**src/rtl/gt_cmp_arbiter.sv**
```systemverilog
// Round-robin arbiter sharing one 2-bit greater-than comparator among NREQ requesters.
// Each grant runs IDLE -> CMP -> RESP and ends with a one-cycle done pulse tagged by requester.

module gt_cmp2 (
    input  logic [1:0] a,
    input  logic [1:0] b,
    output logic       gt
);
    assign gt = (a > b);
endmodule

module gt_cmp_arbiter #(
    parameter int NREQ = 4,
    parameter int IDW  = 3
) (
    input  logic              clk,
    input  logic              rst_n,
    input  logic [NREQ-1:0]   req,
    input  logic [2*NREQ-1:0] a_in,
    input  logic [2*NREQ-1:0] b_in,
    output logic [NREQ-1:0]   gnt,
    output logic              busy,
    output logic              done,
    output logic              result,
    output logic [IDW-1:0]    done_id,
    output logic [7:0]        done_cnt
);
    typedef enum logic [1:0] {IDLE, CMP, RESP} state_t;

    state_t                 state;
    logic [IDW-1:0]         ptr, cur_id;
    logic [IDW-1:0]         hi_id, lo_id, win_id;
    logic                   hi_found;
    logic [NREQ-1:0][1:0]   a_vec, b_vec;
    logic [1:0]             win_a, win_b, op_a, op_b;
    logic                   cmp_gt;

    assign a_vec = a_in;
    assign b_vec = b_in;
    assign busy  = (state != IDLE);

    // Rotating priority: lowest set bit at or above ptr, else wrap to the lowest set bit overall.
    always_comb begin
        hi_found = 1'b0;
        hi_id    = '0;
        lo_id    = '0;
        for (int j = NREQ - 1; j >= 0; j--) begin
            if (req[j]) begin
                lo_id = IDW'(j);
                if (IDW'(j) >= ptr) begin
                    hi_found = 1'b1;
                    hi_id    = IDW'(j);
                end
            end
        end
        win_id = hi_found ? hi_id : lo_id;
        win_a  = '0;
        win_b  = '0;
        for (int j = 0; j < NREQ; j++) begin
            if (IDW'(j) == win_id) begin
                win_a = a_vec[j];
                win_b = b_vec[j];
            end
        end
    end

    // Comparator only ever sees the operands latched at grant.
    gt_cmp2 u_cmp (
        .a  (op_a),
        .b  (op_b),
        .gt (cmp_gt)
    );

    always_ff @(posedge clk or negedge rst_n) begin
        if (!rst_n) begin
            state    <= IDLE;
            ptr      <= '0;
            cur_id   <= '0;
            gnt      <= '0;
            op_a     <= '0;
            op_b     <= '0;
            done     <= 1'b0;
            result   <= 1'b0;
            done_id  <= '0;
            done_cnt <= '0;
        end else begin
            case (state)
                IDLE: begin
                    if (|req) begin
                        gnt    <= NREQ'(1) << win_id;
                        op_a   <= win_a;
                        op_b   <= win_b;
                        cur_id <= win_id;
                        state  <= CMP;
                    end
                end
                CMP: begin
                    result  <= cmp_gt;
                    done_id <= cur_id;
                    done    <= 1'b1;
                    state   <= RESP;
                end
                RESP: begin
                    done     <= 1'b0;
                    gnt      <= '0;
                    ptr      <= (cur_id == IDW'(NREQ - 1)) ? '0 : cur_id + IDW'(1);
                    done_cnt <= done_cnt + 8'd1;
                    state    <= IDLE;
                end
                default: state <= IDLE;
            endcase
        end
    end
endmodule

```
**config.mk**
```make
export PLATFORM = asap7
export DESIGN_NAME = gt_cmp_arbiter
export DESIGN_NICKNAME = d
export VERILOG_FILES = /design/src/rtl/gt_cmp_arbiter.sv
export SDC_FILE = /design/constraint.sdc
export NUM_CORES = 1
export LEC_CHECK = 0
export ABC_AREA = 0
export BUFFER_PORTS_ARGS = -buffer_cell BUFx2_ASAP7_75t_R
export CORE_MARGIN = 1
export CORE_UTILIZATION = 45
export CORNER = WC
export DETAILED_ROUTE_END_ITERATION = 7
export PLACE_DENSITY = 0.7
export SETUP_SLACK_MARGIN = 15.0
export SYNTH_ARGS = -nofsm -noshare
export SYNTH_HDL_FRONTEND = slang
export SYNTH_SLANG_ARGS = --single-unit
```
**constraint.sdc**
```tcl
# times in ps, capacitances in fF
create_clock -name clk -period 1100 [get_ports clk]
set_input_delay 165 -clock clk [delete_from_list [all_inputs] [get_ports clk]]
set_output_delay 165 -clock clk [all_outputs]
set_load 1 [all_outputs]
```
==> flow_summary_export.csv, run 1 <==
group,metric,value,unit
yosys,synth_area_leaders,"DFFASRHQNx1 (45%), INVx1 (5.0%), AO22x1 (4.8%)",
route,drtIter0Drc,22,
finish,layout-drive-gt1-share,34.6,%
yosys,synth_seq_cells,26,
route,remaining_drc_errors,0,
timing,tightest_slew,200,ps
global_routing,grt.m2_usage,13.0,%
global_routing,first_pass_grt_wire_length,665,um
route,m3_length,205,um
route,ant_nets,0,
power,power.leakage,0.224,uW
cts,clockBufferDepth,2,
floorplanning,die_area,80.1,um^2
worst_setup_path,criticalPathCategory,"reg -> out",
route,vias_per_cell,6.11,
finish,filler_instances,256,
finish,antenna-diode-count,0,
worst_setup_path,worstSetupStartpoint,"state[0]$_DFFE_PN0P_",
timing,drv_slew,0,
yosys,post_syn_area,21.8,um^2
timing,final_period_minus_worst_setup_slack,477,ps
yosys,yosys.cell_count.top_type,"DFFASRHQNx1",
route,wire_per_inst,1.57,um
power,pwr_density_cell,4130,mW/mm^2
route,route.final.wire_length,406,um
cts,post-cts-setup-buffers,0,
yosys,synth_common_cells,"DFFASRHQNx1 (26), INVx1 (25), AND2x2 (9), NAND2x1 (9)",
cts,hold_fix_buffers_cts,0,
hold_path,hp-class,"reg -> reg",
yosys,syn_area_per_cell,0.146,um^2
timing,post-route-period-util,43.4,%
global_routing,grt_max_degree,27,
worst_setup_path,worst_setup_start_kind,"register",
floorplanning,number_of_core_rows,25,
timing,setup_repair_after_global_routing_missed_its_margin,"no",
worst_setup_path,cp.arrival,312,ps
floorplanning,fp.dieW,8.95,um
place,placement_stage_worst_setup_slack,580,ps
cts,number_of_sinks_handled_by_clock_tree_synthesis,26,
floorplanning,die_height,8.95,um
route,vias,1577,
yosys,async_reset_ff_share,100,%
place,port_buffers,38,
timing,whs,83.7,ps
floorplanning,ioPinCount,40,
worst_setup_path,critical_path_required,935,ps
worst_setup_path,number_of_buffers_and_inverters_on_the_critical_path,1,
cts,cts_tree,"built",
worst_setup_path,critPathCaptureType,"output port",
cts,clk_transition_reported_paths,69,ps
global_routing,first_global_vias,1544,
yosys,synth_ff_type,"DFFASRHQNx1",
floorplanning,initial_core_util,46.6,%
place,dp.final_hpwl,328,um
timing,setup-violations-final,0,
worst_setup_path,worst_path_max_delay_cell,"DFFASRHQNx1",
finish,layout_overhead_on_the_synthesized_area,22.2,%
worst_setup_path,launch_instance_of_the_worst_register_to_register_path,"state[0]$_DFFE_PN0P_",
global_routing,global_route.peak_usage_layer,"M3",
yosys,synthesized_netlist_cell_count,149,
yosys,synth_top_area_share,45.3,%
yosys,synth.yosys.seq_area_share,45.3,%
hold_path,hold_path_startpoint,"done_cnt[7]$_DFFE_PN0P_",
cts,h-tree-depth,1,
timing,fin_tns_setup,0,ps
cts,cts_made_buffers,3,
route,route.layer.m2.wl,130,um
finish,nets,231,
timing,fmax,2.10,GHz
worst_setup_path,critical_path_peak_fanout,9,
cts,clkLatencyLatePin,76,ps
route,m4_wirelength,29,um
timing,finalClockSkew,9.23,ps
timing,timing.final.ws_setup,623,ps
run_status,run_status,"completed",
route,dr_pass1_iterations,2,
worst_setup_path,crit_chain,"NAND2x1 > BUFx2",
timing,relSlewSlack,37.3,%
global_routing,grt_util_m3,13.4,%
yosys,ys.warnings.count,1,
global_routing,overflow,0,
place,gp_routability_congestion,0.523,
floorplanning,design.core.area,46.7,um^2
global_routing,grtUsageTotal,6.58,%
cts,cts_resized,0,
yosys,post_synthesis_cell_type_with_the_largest_combined_area,"DFFASRHQNx1",
yosys,synthDistinctLibCells,34,
worst_setup_path,worst_path_dominant_cell_family,"flip-flops",
timing,hold_violations,0,
global_routing,global_route.usage.m4,2.05,%
worst_setup_path,critical_path.max_stage_delay,158,ps
flow_run,maximum_capacitance_violations,0,
power,vdd_ir_drop_max,0.907,mV
cts,buffer_cell_driving_the_clock_tree_root,"BUFx2",
## cells by family after synthesis
family | after synthesis | synth area share, %
buf+inv | 35 | 9.18
xor+xnor | 8 | 5.97
compound gates | 45 | 24.7
fa+ha+maj | 1 | 0.603
other cells | 2 | 0.402
flops | 26 | 45.3
simple gates | 32 | 13.9
## metrics by stage
| stage | util, % | cells | total power [uW] | area, um^2 |
|---|---|---|---|---|
| 6_report | 57.0 | 258 | 110 | 26.6 |
| 5_1_grt | 57.0 | 258 | 115 | 26.6 |
| 4_1_cts | 57.0 | 258 | 110 | 26.6 |
| 3_5_place_dp | 56.3 | 254 | 101 | 26.3 |
| 3_3_place_gp | 56.3 | 254 | 101 | 26.3 |
| 2_1_floorplan | - | 174 | 91.7 | 22.8 |
## layout by cell type (no fill, tap or decap), drive strengths merged, types with 3 or more instances in the layout
master	n
AO21	8
AO221	5
XNOR2	7
NAND2	9
AO22	9
TIEHI	26
AND3	3
AND2	9
NOR2	3
OAI22	3
OA21	6
AOI21	5
DFFASRHQN	26
BUF	41
OR3	3
OAI21	3
INV	28
## worst paths after layout
kind | slack [ps] | endpoint | depth (start not counted)
worst max-delay path | 623 | busy | 2
worst min-delay path | 84 | done_cnt[7]$_DFFE_PN0P_ | 1
worst max register to register | 669 | done_cnt[7]$_DFFE_PN0P_ | 5
worst min register to register | 84 | done_cnt[7]$_DFFE_PN0P_ | 1
max in group asynchronous | 948 | done_cnt[3]$_DFFE_PN0P_ | 1
min in group asynchronous | 102 | done_cnt[5]$_DFFE_PN0P_ | 1
## final cells by class
class / instances / area, um^2 / share of cell area, %
clock inverters: 1 / 0.0729 / 0.274
repair buffers: 38 / 2.77 / 10.4
clock buffers: 3 / 0.219 / 0.823
tie cells: 27 / 1.18 / 4.44
inverters: 27 / 1.21 / 4.55
multi-input cells: 86 / 9.81 / 36.9
well taps: 50 / 1.46 / 5.49
flip-flops and latches: 26 / 9.86 / 37.1
## worst register-to-register path: stages (launching register included)
cell	delay, ps
DFFASRHQNx1	155
INVx2	32
OR5x1	85
OR4x1	75
NOR2x1	27
XNOR2x1	35
## report_power, final
group,leakage [uW],internal [uW],switching [uW]
Clock,0.00389,2.55,6.47
Sequential,0.0612,35.0,10.5
Combinational,0.159,29.7,25.4
Total,0.224,67.2,42.4
## flip-flops by register name, summed over array words and instances (netlist names)
name / cells
cur_id: 2
done: 1
gnt: 4
op_a: 2
state: 2
op_b: 2
done_id: 2
done_cnt: 8
result: 1
ptr: 2
## metal layers
layer  up-vias  share of wire (%)
M6           0                  0
M3         113                 50
M7           -                  0
M5           0                 10
M2         836                 32
M1         588                  -
M4          40                7.1
(Power assumes the default switching activity.)
==> run 2: changes to the inputs <==
--- a/config.mk
+++ b/config.mk
@@ -11,7 +11,7 @@
 export CORE_UTILIZATION = 45
 export CORNER = WC
 export DETAILED_ROUTE_END_ITERATION = 7
-export PLACE_DENSITY = 0.7
+export PLACE_DENSITY = 0.72
 export SETUP_SLACK_MARGIN = 15.0
 export SYNTH_ARGS = -nofsm -noshare
 export SYNTH_HDL_FRONTEND = slang
==> constraint.sdc (replaced) <==
# times in ps, capacitances in fF
create_clock -name clk -period 415 [get_ports clk]
set_input_delay 62.25 -clock clk [delete_from_list [all_inputs] [get_ports clk]]
set_output_delay 62.25 -clock clk [all_outputs]
set_load 1 [all_outputs]
==> run 2 against run 1 <==
Compared with the run above:
- largest power group unchanged
- sequential power rose to 2.5 times the previous value
- critical path depth is 1 higher
- cell area rose by 2.2%
- highest routed layer unchanged
- sequential cell count unchanged
- worst hold slack lost 61 ps
- cell count is 3.1% higher
- register-to-register slack worse by 630 ps
- sequential share of layout area decreased by 0.82 points
==> flow_summary_export.csv, run 2 (same netlist as run 1, synthesis figures left out) <==
group,metric,value,unit
run_status,run_status,"completed",
cts,buffer_cell_driving_the_clock_tree_root,"BUFx2",
worst_setup_path,critical_path_peak_fanout,7,
finish,antenna-diode-count,0,
cts,h-tree-depth,1,
finish,layout_overhead_on_the_synthesized_area,24.9,%
worst_setup_path,criticalPathCategory,"reg -> out",
timing,final_period_minus_worst_setup_slack,383,ps
global_routing,first_pass_grt_wire_length,669,um
finish,top_reg_by_flops,"done_cnt",
finish,layout-drive-gt1-share,37.0,%
finish,finish.utilization,58.3,%
route,remaining_drc_errors,0,
finish,nets,239,
route,vias_per_cell,5.94,
floorplanning,ioPinCount,40,
floorplanning,initial_core_util,46.6,%
finish,layout.cells.most_common_list,"BUFx2 (48), DFFASRHQNx1 (26), TIEHIx1 (26)",
route,wire_per_inst,1.55,um
floorplanning,die_height,8.95,um
cts,clk_transition_reported_paths,71,ps
cts,number_of_sinks_handled_by_clock_tree_synthesis,26,
place,port_buffers,38,
power,pwr_density_cell,11000,mW/mm^2
route,drtIter0Drc,30,
place,dp.final_hpwl,339,um
place,gp_routability_congestion,0.522,
finish,number_of_flip_flops_in_the_largest_register,8,
route,route.final.wire_length,413,um
global_routing,grtUsageTotal,6.65,%
worst_setup_path,worst_setup_start_kind,"register",
global_routing,first_global_vias,1530,
floorplanning,fp.dieW,8.95,um
finish,filler_instances,244,
route,ant_nets,0,
timing,setup-violations-final,0,
cts,clockBufferDepth,2,
timing,relSlewSlack,46.7,%
cts,cts_made_buffers,3,
cts,clkLatencyLatePin,77,ps
worst_setup_path,cp.arrival,321,ps
cts,cts_resized,0,
timing,setup_repair_after_global_routing_missed_its_margin,"no",
timing,fin_tns_setup,0,ps
finish,mostFrequentLayoutCell,"BUFx2",
timing,tightest_slew,171,ps
route,vias,1579,
timing,finalClockSkew,8.17,ps
worst_setup_path,critical_path_required,353,ps
power,power.leakage,0.233,uW
cts,cts_tree,"built",
hold_path,hp-class,"in -> async",
flow_run,maximum_capacitance_violations,0,
floorplanning,number_of_core_rows,25,
timing,fmax,2.61,GHz
worst_setup_path,critPathCaptureType,"output port",
power,vdd_ir_drop_max,2.42,mV
global_routing,grt_max_degree,27,
timing,hold_violations,0,
timing,post-route-period-util,92.4,%
global_routing,overflow,0,
finish,biggestRegsByFlops,"done_cnt: 8 flops, gnt: 4 flops",
floorplanning,die_area,80.1,um^2
route,dr_pass1_iterations,3,
floorplanning,design.core.area,46.7,um^2
timing,drv_slew,0,
==> run 2: worst paths after layout <==
path	startpoint	to	slack, ps	cells after the start
worst min register to register	gnt[1]$_DFFE_PN0P_	gnt[1]$_DFFE_PN0P_	80	1
max in group asynchronous	rst_n	op_a[1]$_DFFE_PN0P_	347	2
worst min-delay path	rst_n	done_id[1]$_DFFE_PN0P_	23	2
worst max register to register	state[0]$_DFFE_PN0P_	done_cnt[5]$_DFFE_PN0P_	43	5
worst max-delay path	state[0]$_DFFE_PN0P_	busy	32	3
min in group clk	a_in[0]	op_a[0]$_DFFE_PN0P_	34	3
==> run 2: final cells by class <==
| cell class | instances | area [um^2] | area share (%) |
|---|---|---|---|
| Sequential cell | 26 | 9.86 | 36.3 |
| Multi-Input combinational cell | 86 | 9.81 | 36.1 |
| Timing Repair Buffer | 46 | 3.37 | 12.4 |
| Tap cell | 50 | 1.46 | 5.36 |
| Inverter | 27 | 1.21 | 4.45 |
| Tie cell | 27 | 1.18 | 4.35 |
| Clock buffer | 3 | 0.219 | 0.805 |
| Clock inverter | 1 | 0.0729 | 0.268 |
==> run 2: layer usage <==
layer	GRT usage (%)	vias up	part of all wire [%]	wire, um
M1	-	604	-	-
M2	14.0	846	33	135
M3	13.3	90	51	212
M4	1.47	39	6.1	25
M5	3.74	0	9.4	39
M6	0	0	0	0
M7	0	-	0	0
==> run 2: through the flow <==
step | hold WS (ps) | setup slack, ps | instances | power (uW) | instance area [um^2]
6_report | 22.8 | 31.5 | 266 | 298 | 27.2
5_1_grt | 23.1 | 15.5 | 266 | 311 | 27.2
4_1_cts | 1.02 | 15.1 | 263 | 297 | 26.9
3_5_place_dp | 83.0 | 19.1 | 259 | 272 | 26.7
3_3_place_gp | 83.2 | 26.5 | 259 | 269 | 26.7
2_1_floorplan | 34.0 | 35.5 | 174 | 243 | 22.8
==> run 2: timing repair <==
item                                   4_1_cts  5_1_grt
endpoints found under the hold margin        0        1
hold buffers                                 0        1
setup buffers                                0        2
setup endpoints to repair                    0        4
==> run 2: worst max-delay path: stages (launching register included) <==
cell and delay, ps:
DFFASRHQNx1 128, BUFx2 58, NAND2x1 26, BUFx2 31
==> run 2: power by group <==
part	leakage [uW]	switching [uW]	internal [uW]
logic	0.168	74.7	83.0
registers	0.0612	22.3	92.8
clock network	0.00389	18.0	6.78
total	0.233	115	183
